## src/rtl/ddr5_ca_cmd_scheduler.sv

```systemverilog
// Two-port round-robin CA command scheduler: arbitrates host/training requests and
// drives 1- or 2-cycle DDR5 commands onto the registered CA bus with a deselect gap.
module ddr5_ca_cmd_scheduler #(
    parameter int unsigned CA_W       = 14,
    parameter int unsigned GAP_CYCLES = 1
) (
    input  logic                dfi_phy_clk,
    input  logic                rst_n,
    input  logic [1:0]          req_valid_i,
    output logic [1:0]          req_ready_o,
    input  logic [2*CA_W-1:0]   req_ca0_i,
    input  logic [2*CA_W-1:0]   req_ca1_i,
    input  logic [1:0]          req_two_cyc_i,
    output logic                grant_id_o,
    output logic                cmd_done_o,
    output logic                busy_o,
    output logic [CA_W-1:0]     CA_DA_o,
    output logic                CS_DA_o,
    output logic                CA_VALID_DA_o
);

    typedef enum logic [1:0] {
        ST_IDLE,
        ST_CMD1,
        ST_CMD2,
        ST_GAP
    } state_t;

    localparam state_t     ST_AFTER = (GAP_CYCLES > 0) ? ST_GAP : ST_IDLE;
    localparam logic [3:0] GAP_LOAD = (GAP_CYCLES > 0) ? 4'(GAP_CYCLES - 1) : 4'd0;

    state_t            state_q;
    state_t            state_d;
    logic              rr_pref_q;
    logic [3:0]        gap_cnt_q;
    logic [CA_W-1:0]   ca1_q;
    logic              two_cyc_q;

    logic [1:0]        grant;
    logic              accept;
    logic              win_id;
    logic [CA_W-1:0]   win_ca0;
    logic [CA_W-1:0]   win_ca1;

    logic [CA_W-1:0]   ca_d;
    logic              cs_d;
    logic              vld_d;
    logic              done_d;

    // Grant is only offered in IDLE; a lone requester wins regardless of preference.
    always_comb begin
        grant = '0;
        if (state_q == ST_IDLE) begin
            if (req_valid_i == 2'b11) begin
                grant = rr_pref_q ? 2'b10 : 2'b01;
            end else begin
                grant = req_valid_i;
            end
        end
    end

    assign req_ready_o = grant;
    assign accept      = |grant;
    assign win_id      = grant[1];
    assign win_ca0     = win_id ? req_ca0_i[CA_W +: CA_W] : req_ca0_i[0 +: CA_W];
    assign win_ca1     = win_id ? req_ca1_i[CA_W +: CA_W] : req_ca1_i[0 +: CA_W];
    assign busy_o      = (state_q != ST_IDLE);

    // Bus values are computed for the next state so every bus output is a flop.
    always_comb begin
        state_d = state_q;
        ca_d    = '0;
        cs_d    = 1'b1;
        vld_d   = 1'b0;
        done_d  = 1'b0;
        case (state_q)
            ST_IDLE: begin
                if (accept) begin
                    state_d = ST_CMD1;
                    ca_d    = win_ca0;
                    cs_d    = 1'b0;
                    vld_d   = 1'b1;
                    done_d  = ~req_two_cyc_i[win_id];
                end
            end
            ST_CMD1: begin
                if (two_cyc_q) begin
                    state_d = ST_CMD2;
                    ca_d    = ca1_q;
                    vld_d   = 1'b1;
                    done_d  = 1'b1;
                end else begin
                    state_d = ST_AFTER;
                end
            end
            ST_CMD2: begin
                state_d = ST_AFTER;
            end
            ST_GAP: begin
                if (gap_cnt_q == '0) begin
                    state_d = ST_IDLE;
                end
            end
            default: begin
                state_d = ST_IDLE;
            end
        endcase
    end

    always_ff @(posedge dfi_phy_clk or negedge rst_n) begin
        if (!rst_n) begin
            state_q       <= ST_IDLE;
            rr_pref_q     <= 1'b0;
            gap_cnt_q     <= '0;
            ca1_q         <= '0;
            two_cyc_q     <= 1'b0;
            grant_id_o    <= 1'b0;
            CA_DA_o       <= '0;
            CS_DA_o       <= 1'b1;
            CA_VALID_DA_o <= 1'b0;
            cmd_done_o    <= 1'b0;
        end else begin
            state_q       <= state_d;
            CA_DA_o       <= ca_d;
            CS_DA_o       <= cs_d;
            CA_VALID_DA_o <= vld_d;
            cmd_done_o    <= done_d;
            if (accept) begin
                rr_pref_q  <= ~win_id;
                grant_id_o <= win_id;
                two_cyc_q  <= req_two_cyc_i[win_id];
                ca1_q      <= win_ca1;
            end
            if ((state_d == ST_GAP) && (state_q != ST_GAP)) begin
                gap_cnt_q <= GAP_LOAD;
            end else if ((state_q == ST_GAP) && (gap_cnt_q != '0)) begin
                gap_cnt_q <= gap_cnt_q - 4'd1;
            end
        end
    end

endmodule
```

## config.mk

```make
export PLATFORM = ihp-sg13g2
export DESIGN_NAME = ddr5_ca_cmd_scheduler
export DESIGN_NICKNAME = d
export VERILOG_FILES = /design/src/rtl/ddr5_ca_cmd_scheduler.sv
export SDC_FILE = /design/constraint.sdc
export NUM_CORES = 1
export LEC_CHECK = 0
export ABC_AREA = 1
export CORE_MARGIN = 24
export CORE_UTILIZATION = 55
export CTS_CLUSTER_SIZE = 7
export DETAILED_ROUTE_END_ITERATION = 8
export DONT_BUFFER_PORTS = 1
export PLACE_DENSITY = 0.77
export SYNTH_ARGS = -nofsm -noshare
export SYNTH_HDL_FRONTEND = slang
export SYNTH_SLANG_ARGS = --single-unit
```

## constraint.sdc

```tcl
create_clock -name dfi_phy_clk -period 0.87 [get_ports dfi_phy_clk]
set_input_delay 0.087 -clock dfi_phy_clk [delete_from_list [all_inputs] [get_ports dfi_phy_clk]]
set_output_delay 0.087 -clock dfi_phy_clk [all_outputs]
set_load 0.03 [all_outputs]
```

==> results of run 1 <==
-- cell families (layout without fill, tap and decap cells) --
family | after synthesis | in the layout | synth area share
simple gates | 166 | 166 | 0.395
buf+inv | 18 | 110 | 0.0424
flops | 40 | 40 | 0.539
compound gates | 8 | 8 | 0.0235
-- worst min path at each step --
stage,end,slack [ps],cells past startpoint
finish,ca1_q[0],-40,0
global placement,cmd_done_o,200,0
detailed placement,cmd_done_o,200,0
global route,two_cyc_q,-30,0
CTS,ca1_q[0],-30,0
floorplan,CA_DA_o[0],180,0
-- cell type report --
class | count | area share
Clock buffer | 16 | 0.0361
Inverter | 9 | 0.0126
Multi-Input combinational cell | 174 | 0.322
Timing Repair Buffer | 85 | 0.239
Sequential cell | 40 | 0.391
-- flip-flops by register name, indices dropped and copies added (netlist names) --
register and cells:
CA_DA_o 14, ca1_q 14, gap_cnt_q 4, state_q 2, CA_VALID_DA_o 1, CS_DA_o 1
cmd_done_o 1, grant_id_o 1, rr_pref_q 1, two_cyc_q 1
-- worst max-delay path, stage by stage, from the launching register on --
cell      delay [ps]
dfrbpq_2         190
nor2_2            90
buf_2            110
nand2_2           50
a21oi_2          100
buf_1            130
buf_4            130
nand2_1           60
nand3_1           70
-- layer usage --
metal / vias to the layer above / routed length [um]
Metal5: - / 0
Metal4: 0 / 253
Metal3: 53 / 4170
Metal2: 896 / 5190
Metal1: 959 / -
-- repair_timing --
action	CTS	global route
setup buffers	10	3
pin swaps	6	21
endpoints found under the hold margin	55	40
setup endpoints to repair	35	40
resized for setup	33	18
cloned	0	0
-- where the power goes --
| group | switching [mW] | internal, mW |
|---|---|---|
| Clock | 0.441 | 0.470 |
| Sequential | 0.518 | 3.53 |
| Combinational | 1.04 | 1.03 |
| Total | 2.00 | 5.02 |
-- layout by cell type (no fill, tap or decap) --
cell type      synthesis  layout
nand2_1               96      71
dfrbpq_1              40      38
nand3_1               36      36
buf_1                  2      34
dlygate4sd3_1          0      30
nand2_2                1      26
nand3b_1              12      12
buf_8                  1      12
buf_2                  5      12
buf_4                  1      11
nand2b_2              10      10
nand2b_1               5       5
inv_1                  7       5
a21oi_1                4       4
inv_4                  1       2
nor2b_2                1       2
inv_2                  1       2
nor2_1                 2       2
a21o_1                 2       2
buf_16                 0       2
dfrbpq_2               0       2
nor2_2                 1       1
a21oi_2                1       1
o21ai_1                1       1
nand4_1                1       1
==> results.txt, run 1 <==
- Synthesis produced 232 cells.
* HPWL reported at the end of detailed placement: 6260 um
- In this run the worst path has a maximum fanout of 8.
- The initial antenna violation count came to 0.
* PD cells: 1400 mW/mm^2
- The clock drives 40 sinks.
- The number of placed instances, taps included, is 265.
- dfrbpq_1 takes more of the synthesized area than any other cell.
- For this configuration, the core starts out at a cell density of 0.593.
- Total number of tap cells: 0
* Row Count: 20
- For this run, the number of Yosys warnings is 1.
* Leakage power total: 119 nW
- Cells on worst reg2reg path: 8
- Top-count cell post-synth: nand2_1
- In the global route stage, Metal4 resource usage came out at 0.00114.
- In the routed layout, each cell is associated on average with a via count of 5.89.
* Metal2 Use GR: 0.192
- Clock insertion delay at the later pin of the skew report: 230 ps
- In the finished design, the share of the clock period the worst path needs comes to 1.20.
* Drt first pass iters: 4
* I/O pin count: 83
* Max transition margin: 0.932
* Worst-case hold slack: -36.7 ps
- The global routing stage identified its most utilized layer as Metal2.
* Final count of negative-setup-slack endpoints: 41
- Tracing the worst setup path back leads to its startpoint at state_q[1].
- Horizontal die dimension: 129 um
* Gr usage total: 0.0741
- Wire length after detailed routing: 9610 um
- Worst Setup Start Kind: register
- Commonest cells post-synth: 96 x nand2_1, 40 x dfrbpq_1, 36 x nand3_1, 12 x nand3b_1, 10 x nand2b_2
- First-pass GRT wire length: 13,100 um
- Transition time of the tightest slew-check pin: 171 ps
* Total area of multi-input combinational cells: 0.00161 sq mm
- Crit Path Class: register to register
* Cell area after synthesis: 0.00363 sq mm
- The number of max-fanout violations in the final report is 0.
- The number of max-slew violations in the final report was 0.
- The area growth from synthesis to layout is 38.1%.
- The finished layout holds 324 standard cells, fillers aside.
- The critical path ends at CA_DA_o[11].
- The H-tree was split into 3 levels.
- At the worst endpoint, the required time is 970 ps.
- Static timing analysis puts the maximum clock frequency at 0.958 GHz.
- Power comes to 7.03 mW.
* Die area: 0.0167 sq mm
* Top cell type's share of synthesized area: 0.539
* Final Cell Area: 0.00502 sq mm
* Endpoint of the lowest-slack register-to-register path: CA_DA_o[11]
* Average wire per cell in the routed design: 29.6 um
- Antenna diode count: 0
- On the final layout, the worst clock skew is 7.48 ps.
- Number of clock buffers inserted by TritonCTS: 9
- By area the synthesized netlist is led by dfrbpq_1 54%, nand2_1 19%, nand3_1 9.0%.
- Dominant synthesized flop cell: dfrbpq_1
- Counting the fill cells in the layout gives 210.
- Measured on the finished design, the core utilization comes to 0.819.
- The tree is rooted in a buf_4.
- Once detail routing completed, the nets flagged for antenna violations numbered 0.
- Pin count of the biggest net entering global routing: 41
* Combined flip-flop and latch cell area: 0.00196 sq mm
- Register clock-pin slew on the reported worst setup and hold paths: 40 ps
* Worst ir drop on vdd: 15.8 mV
* Share of layout cells above drive strength 1: 0.256
- Fin nets: 381
* Worst setup timing slack at the placement stage: -85.0 ps
- The number of global-route vias before repair came to 1,891.
- Std-Cell Core Area: 0.00613 sq mm
- Number of maximum-capacitance violations: 0
- After synthesis the netlist holds a flip-flop and latch count of 40.
* Sequential area share after synthesis: 0.539
* DR DRC count: 0
* Final hold viol count: 40
- For this block, the initial DRC count from the detailed router was 131.
* Minimum clock period: 1040 ps
- Metal3 global-route usage: 0.113
* Final sum of negative setup slack: -4260 ps
- Placed cell areas: 0.00396 sq mm
- The flow ran to the end, but the final reports show violations.
* Final RePlAce weighted congestion: 0.524
- Setup slack of the worst register-to-register path: -170 ps
* PortBufs: 0
* Launch instance of the worst register-to-register path: state_q[1]
* Worst hold-check path type: input port to asynchronous set/reset pin
- Vias post-DR: 1,908
- Setup slack on the critical path of the routed design comes to -174 ps.
* Die Y: 129 um
- Unique cell type count in the Yosys netlist: 23
* Max Buffers Root-to-Sink: 2
- TritonCTS built the clock tree.
- The number of nets in the synthesized netlist is 294.
- The worst setup path is captured at a register.
* Setup repair after global routing missed its margin: true
- Global routing finished with a remaining overflow of 0.
* Hold bufs inserted after CTS: 30
- Data arrival time of the critical path: 1140 ps
- Dividing the synthesized area by the synthesized cell count gives 15.7 sq um.
- Violated checks: negative hold slack, negative setup slack
No activity file was read; power rests on OpenSTA's default activity.
==> run 2, diff against run 1 <==
--- a/config.mk
+++ b/config.mk
@@ -7,11 +7,12 @@
 export LEC_CHECK = 0
 export ABC_AREA = 1
 export CORE_MARGIN = 24
-export CORE_UTILIZATION = 55
+export CORE_UTILIZATION = 57
+export CTS_BUF_LIST = sg13g2_buf_4
 export CTS_CLUSTER_SIZE = 7
 export DETAILED_ROUTE_END_ITERATION = 8
 export DONT_BUFFER_PORTS = 1
-export PLACE_DENSITY = 0.77
+export PLACE_DENSITY = 0.79
 export SYNTH_ARGS = -nofsm -noshare
 export SYNTH_HDL_FRONTEND = slang
 export SYNTH_SLANG_ARGS = --single-unit
==> run 2 against run 1 <==
Against the previous run:
- largest cell class unchanged
- setup slack improved by 57 ps
- total power rose by 0.20%
- the run still ends with negative hold slack, negative setup slack unresolved
- design area rose by 1.1%
- die area fell by 2.2%
- clock-buffer cell count fell by 7
- flip-flop and latch count did not move
==> results.txt, run 2 (synthesized netlist as in run 1, its figures left out) <==
- The flow ran to the end, but the final reports show violations.
- The final reports fail on negative hold slack, negative setup slack.
* DR DRC count: 0
- Worst hold-check path type: input port to asynchronous set/reset pin
- Std-Cell Core Area: 0.00602 sq mm
* Switching Power: 2.00 mW
- At the pin with the least slew margin, the transition time is 181 ps.
- During I/O placement, the number of pins put on the boundary was 83.
* Switching Fraction: 0.284
* CP required: 980 ps
- Data arrives at the worst endpoint at 1090 ps.
- The worst register-to-register path begins at state_q[1].
- On the critical path the largest part of the delay comes from simple AND/OR/NAND/NOR gates.
- The H-tree was split into 3 levels.
- Using the TritonRoute via totals, the vias-per-cell ratio works out to 5.94.
* Final count of negative-setup-slack endpoints: 39
* Largest regs: CA_DA_o (14), ca1_q (14), gap_cnt_q (4)
* Post-route clock skew: 7.59 ps
* Worst setup timing slack at the placement stage: -57.5 ps
- Of the available clock period, the critical path in the final layout requires 1.13.
- The number of failing hold endpoints at the final stage was 40.
- Seq pwr share: 0.573
- Cell internal power was estimated by the tool at 5.04 mW.
- Fin nets: 379
* Slew Limit Fails: 0
- First-pass GRT wire length: 13,100 um
* Max Buffers Root-to-Sink: 2
* Gr usage total: 0.0747
- Clock share of power: 0.121
* Antenna diode count: 0
- Commonest non-fill, non-tap cell in the layout: nand2_1
- Cells on worst reg2reg path: 9
* Via count of the first global-routing pass: 1,905
- Setup repair after global routing could not meet its margin everywhere.
- Of the total power, combinational logic draws 0.307.
- DRC marker count from the first detailed-route iteration: 86
- Worst-case setup margin in the final layout: -116 ps
- Max transition margin: 0.928
- Slowest stage cell, crit path: dfrbpq_2
- Wire length after detailed routing: 9590 um
* Row Count: 20
* Count of nets left with antenna violations after detail routing: 0
- Final design utilization: 0.843
- Setup slack of the worst register-to-register path: -120 ps
- The critical path goes through nor2_2, inv_4, nor2b_2, nand2_2, buf_8, buf_16, nand2b_1, nand3_1, nand2_1.
* Layout Area Growth over Synthesis: 39.7%
- Number of antenna violations at the first check in global routing: 0
* Worst ir drop on vdd: 21.2 mV
- PD cells: 1390 mW/mm^2
* Drt first pass iters: 4
* Tot Pwr: 7.04 mW
- After global routing the overflow that remains totals 0.
- In this run the critical register-to-register path is captured at ca1_q[1].
- Clock tree synthesis found a total of 40 sinks.
- Timing would allow up to 1.01 GHz.
- Final sum of negative setup slack: -3300 ps
* Horizontal die dimension: 128 um
- After clock tree synthesis, the clock-pin slew on the worst setup and hold paths is 50 ps.
- Sum of buffers and inverters on the critical path: 3
- Number of clock buffers inserted by TritonCTS: 9
- TritonCTS built the clock tree.
- Of the cells placed in the final design, the portion with a size suffix greater than 1 is 0.273.
* Total number of tap cells: 0
- After detailed routing, the average wire length per cell comes to 29.8 um.
- The clock reaches the later pin of the worst-skew pair after 230 ps.
* CP peak stage delay: 190 ps
- Worst setup EP type: register
- The worst setup path is launched from a register.
- Minimum clock period: 986 ps
- Number of max-fanout violations in the final report: 0
* Largest fanout on the critical path: 7
* HPWL reported at the end of detailed placement: 6290 um
- Crit Path Class: register to register
- Leakage power total: 111 nW
* Number of maximum-capacitance violations: 0
* PortBufs: 0
* Source of the critical timing path: state_q[1]
- Worst-case hold slack: -42.0 ps
- For this configuration, the core starts out at a cell density of 0.603.
- Die area: 0.0163 sq mm
- The routed layout has 1,914 vias.
* Top library cells by usage in the layout, fill and taps aside: 75 x nand2_1, 38 x dfrbpq_1, 36 x nand3_1, 29 x dlygate4sd3_1, 22 x nand2_2
- The die is 128 um tall.
- Library cell used as clock root buffer: buf_4
- Entering global routing, the biggest net connects 41 pins.
- Final RePlAce weighted congestion: 0.519
[run 2: per-layer routing]
metal / vias up / track usage / wire length, um
Metal5: - / 0 / 0
Metal4: 0 / 0 / 622
Metal2: 873 / 0.185 / 4980
Metal1: 954 / - / -
Metal3: 87 / 0.122 / 3990
[run 2: area by class of cell]
cell class                 count  area [sq um]
sequential                    40          1960
clock buffer                   9           131
timing repair buffer          83          1260
clock inverter                 7          38.1
multi-input combinational    174          1620
inverter                       9          63.5
fill                         202           947
[run 2: how the worst max path moves through the flow]
stage | to | slack, ps | depth (start not counted)
6_report | ca1_q[1] | -120 | 9
3_3_place_gp | ca1_q[9] | -20 | 8
3_5_place_dp | ca1_q[9] | -60 | 8
5_1_grt | ca1_q[2] | -190 | 9
4_1_cts | req_ready_o[0] | -100 | 5
2_1_floorplan | ca1_q[2] | -40 | 8
[run 2: timing repair]
action / CTS / global route
endpoints found under the hold margin: 55 / 41
setup endpoints to repair: 31 / 43
setup buffers: 14 / 4
hold buffers: 28 / 1
pin swaps: 4 / 6
resized for setup: 23 / 43
[run 2: power by group through the flow]
stage	combinational (mW)	clock [mW]	sequential [mW]
floorplan	1.02	0	3.95
global placement	1.41	0	4.04
detailed placement	1.46	0	4.05
CTS	1.74	0.840	4.01
global route	2.34	0.919	4.09
finish	2.16	0.850	4.03
[run 2: per-stage QoR]
stage,instance area (sq um),std cells
4_1_cts,4780,319
2_1_floorplan,3700,232
6_report,5080,322
3_3_place_gp,3940,264
3_5_place_dp,3940,264
5_1_grt,5080,322
==> run 3, diff against run 2 <==
--- a/config.mk
+++ b/config.mk
@@ -5,14 +5,13 @@
 export SDC_FILE = /design/constraint.sdc
 export NUM_CORES = 1
 export LEC_CHECK = 0
-export ABC_AREA = 1
 export CORE_MARGIN = 24
-export CORE_UTILIZATION = 57
+export CORE_UTILIZATION = 56
 export CTS_BUF_LIST = sg13g2_buf_4
 export CTS_CLUSTER_SIZE = 7
 export DETAILED_ROUTE_END_ITERATION = 8
 export DONT_BUFFER_PORTS = 1
-export PLACE_DENSITY = 0.79
+export PLACE_DENSITY = 0.78
 export SYNTH_ARGS = -nofsm -noshare
 export SYNTH_HDL_FRONTEND = slang
 export SYNTH_SLANG_ARGS = --single-unit
==> run 3 against run 2 <==
Against the previous run:
- the run still ends with negative hold slack, negative setup slack unresolved
- global-route usage grew 0.68 points
- critical path depth shrank 2
- synthesized cell count shrank 23%
- register-to-register slack lost 90 ps
- area after synthesis shrank 6.7%
- fmax shrank 8.4%
- highest routed layer is now Metal5
==> results.txt, run 3 <==
- The run finished, with violations left.
- The final reports fail on negative hold slack, negative setup slack.
- IR analysis of the VDD net gives a maximum drop of 10.7 mV.
- Total number of tap cells: 0
- For this run, the number of Yosys warnings is 1.
- The share of the Yosys chip area taken by registers is 0.578.
- The clock passes through at most 2 buffers.
- H-tree depth: 3
- In this run, CTS created clock tree buffers numbering 9.
- Entering global routing, the biggest net connects 41 pins.
- The number of failing hold endpoints at the final stage came to 40.
- The number of global-route vias before repair is 1,720.
- Setup violations remaining at the end of the flow were counted as 36.
- In the final layout, the share of cells above drive strength 1 is 0.218.
- Via density per instance: 7.33
- PortBufs: 0
- Antenna diode count: 0
* Final RePlAce weighted congestion: 0.545
* Launch instance of the worst register-to-register path: state_q[1]
* Crit Path Class: register to register
* Register clock-pin slew on the reported worst setup and hold paths: 50 ps
* I/O pin count: 83
- F_max: 0.929 GHz
- Average wire per cell in the routed design: 40.8 um
* Net count after synthesis: 240
* Synth Instances: 178
- The library cell used most frequently in the layout, excluding fill and tap cells, is dfrbpq_1.
* Post-route clock skew: 7.35 ps
* Finished Layout Cells: 261
- Subtracting the final worst setup slack from the clock period gives 1080 ps.
* Library cell used as clock root buffer: buf_4
- Transition time of the tightest slew-check pin: 233 ps
- After floorplanning, the core was sized to cover 0.00558 sq mm.
- Top cells by area in the synthesized netlist: dfrbpq_1 58%, a22oi_1 9.3%, o21ai_1 6.4%
- Among all cell types in the netlist, the one instantiated most often is dfrbpq_1.
- The first global-routing pass estimated 13,700 um of wire.
* DRC marker count from the first detailed-route iteration: 274
- Top cell type's share of synthesized area: 0.578
- Worst Setup Start Kind: register
- Data arrival time of the critical path: 1170 ps
- Drt first pass iters: 4
- Number of placed instances, taps included: 196
- Dividing the final minimum period by the clock period gives 1.24.
- Initial core utilization: 0.607
- Commonest cells post-synth: 40 x dfrbpq_1, 29 x a22oi_1, 24 x o21ai_1, 21 x inv_1, 19 x nand2_1
- Leakage power total: 117 nW
- The die covers 0.0158 sq mm.
* Largest regs: CA_DA_o (14), ca1_q (14), gap_cnt_q (4)
* Dominant synthesized flop cell: dfrbpq_1
- Worst setup EP type: register
- In the post-route analysis, the smallest setup slack over all paths is -206 ps.
- Unique cell type count in the Yosys netlist: 21
* Worst-case hold slack: -42.9 ps
- At the end of the flow the core is filled with cells to 0.835.
- In this run the worst path has a maximum fanout of 7.
* Layout Area Growth over Synthesis: 37.6%
* Worst hold-check path type: input port to asynchronous set/reset pin
- Across every metal layer, demand over resource in global routing totals 0.0816.
- TritonCTS built the clock tree.
- HPWL reported at the end of detailed placement: 5920 um
- Cell area after synthesis: 0.00339 sq mm
- Number of sinks on the clock net: 40
- Clock insertion delay at the later pin of the skew report: 230 ps
* Source of the critical timing path: state_q[1]
* Top cell type by total area after synthesis: dfrbpq_1
- Syn_area_per_cell: 19.0 sq um
* Wire length after detailed routing: 10,600 um
- Number of antenna violations at the first check in global routing: 0
- Max transition margin: 0.907
- The die is 126 um wide.
- Setup repair after global routing could not meet its margin everywhere.
* Die Y: 126 um
- Top library cells by usage in the layout, fill and taps aside: 37 x dfrbpq_1, 36 x dlygate4sd3_1, 29 x a22oi_1, 26 x inv_1, 24 x o21ai_1
* CP required: 960 ps
- Power spread over the standard cell area amounts to 1560 mW/mm^2.
- After synthesis the netlist holds a flip-flop and latch count of 40.
- Number of max-fanout violations in the final report: 0
- The routed layout has 1,913 vias.
- The initialized floorplan defines 19 standard-cell rows.
* DR DRC count: 0
- Global routing finished with a remaining overflow of 0.
* Fin nets: 318
- The count of nets left with antenna violations once routing finished came out at 0.
* Number of maximum-capacitance violations: 0
- The number of max-slew violations in the final report is 0.
==> run 3: cell count changes in the layout (fill, tap and decap cells not counted), moves of 8 or more <==
cell | before | now
o21ai_1 | 1 | 24
a22oi_1 | 0 | 29
nand2b_2 | 10 | 0
inv_1 | 12 | 26
a21oi_2 | 5 | 13
nand2_1 | 75 | 19
buf_2 | 16 | 8
nand3b_1 | 12 | 1
nand3_1 | 36 | 2
nand2_2 | 22 | 0
==> run 3: kinds of logic (layout without fill, tap and decap cells) <==
kind of cell | after synthesis | after routing | share of synthesized area
AND/OR/NAND/NOR | 31 | 31 | 0.0739
multiplexers | 1 | 1 | 0.00536
flip-flops | 40 | 40 | 0.578
buffers and inverters | 34 | 117 | 0.110
AO/OA/AOI/OAI | 72 | 72 | 0.232
==> run 3: critical path: stages, from the launching register on <==
cell and delay, ps:
dfrbpq_2 190, nor2_2 80, buf_1 100, and3_2 180, buf_8 100, buf_1 100, a22oi_1 110, o21ai_1 70
==> run 3: timing repair <==
item,CTS,global route
resized for setup,23,14
setup buffers,9,5
pin swaps,8,7
setup endpoints to repair,32,37
hold buffers,35,1
endpoints found under the hold margin,62,41
==> run 3: metal layers <==
| layer | vias to the layer above | global-route usage | wire length [um] |
|---|---|---|---|
| Metal1 | 813 | - | - |
| Metal2 | 946 | 0.237 | 5650 |
| Metal3 | 150 | 0.102 | 3850 |
| Metal4 | 4 | 0.00441 | 1130 |
| Metal5 | - | 0 | 24 |
==> run 3: power breakdown <==
group	internal, mW	switching [mW]	total (mW)
clock	0.405	0.466	0.870
combinational	1.07	1.19	2.26
sequential	3.58	0.573	4.16
==> run 3: final timing paths <==
check | end | slack, ps | cells after the start
hold reg to reg | CA_DA_o[8] | 320 | 2
min in group dfi_phy_clk | CA_DA_o[6] | 10 | 2
max in group asynchronous | gap_cnt_q[0] | 880 | 0
hold / removal | ca1_q[8] | -40 | 0
setup reg to reg | CA_DA_o[5] | -210 | 7
setup / recovery | CA_DA_o[5] | -210 | 7
==> run 3: metrics by stage <==
step	cell area, sq um	hold slack, ps	power [mW]	setup WS [ps]	TNS (ps)
global placement	3510	193	5.57	-25.5	-188
floorplan	3390	184	5.13	2.76	0
CTS	4510	-28.0	6.85	-99.7	-1630
detailed placement	3510	200	5.65	-91.5	-1180
global route	4660	-54.5	7.55	-262	-7180
finish	4660	-42.9	7.29	-206	-5120
==> run 3: cell type report <==
type | instances | area (sq um)
fill | 143 | 920
clock inverter | 7 | 38.1
timing repair buffer | 79 | 1320
clock buffer | 9 | 131
sequential | 40 | 1970
multi-input combinational | 104 | 1060
inverter | 22 | 151
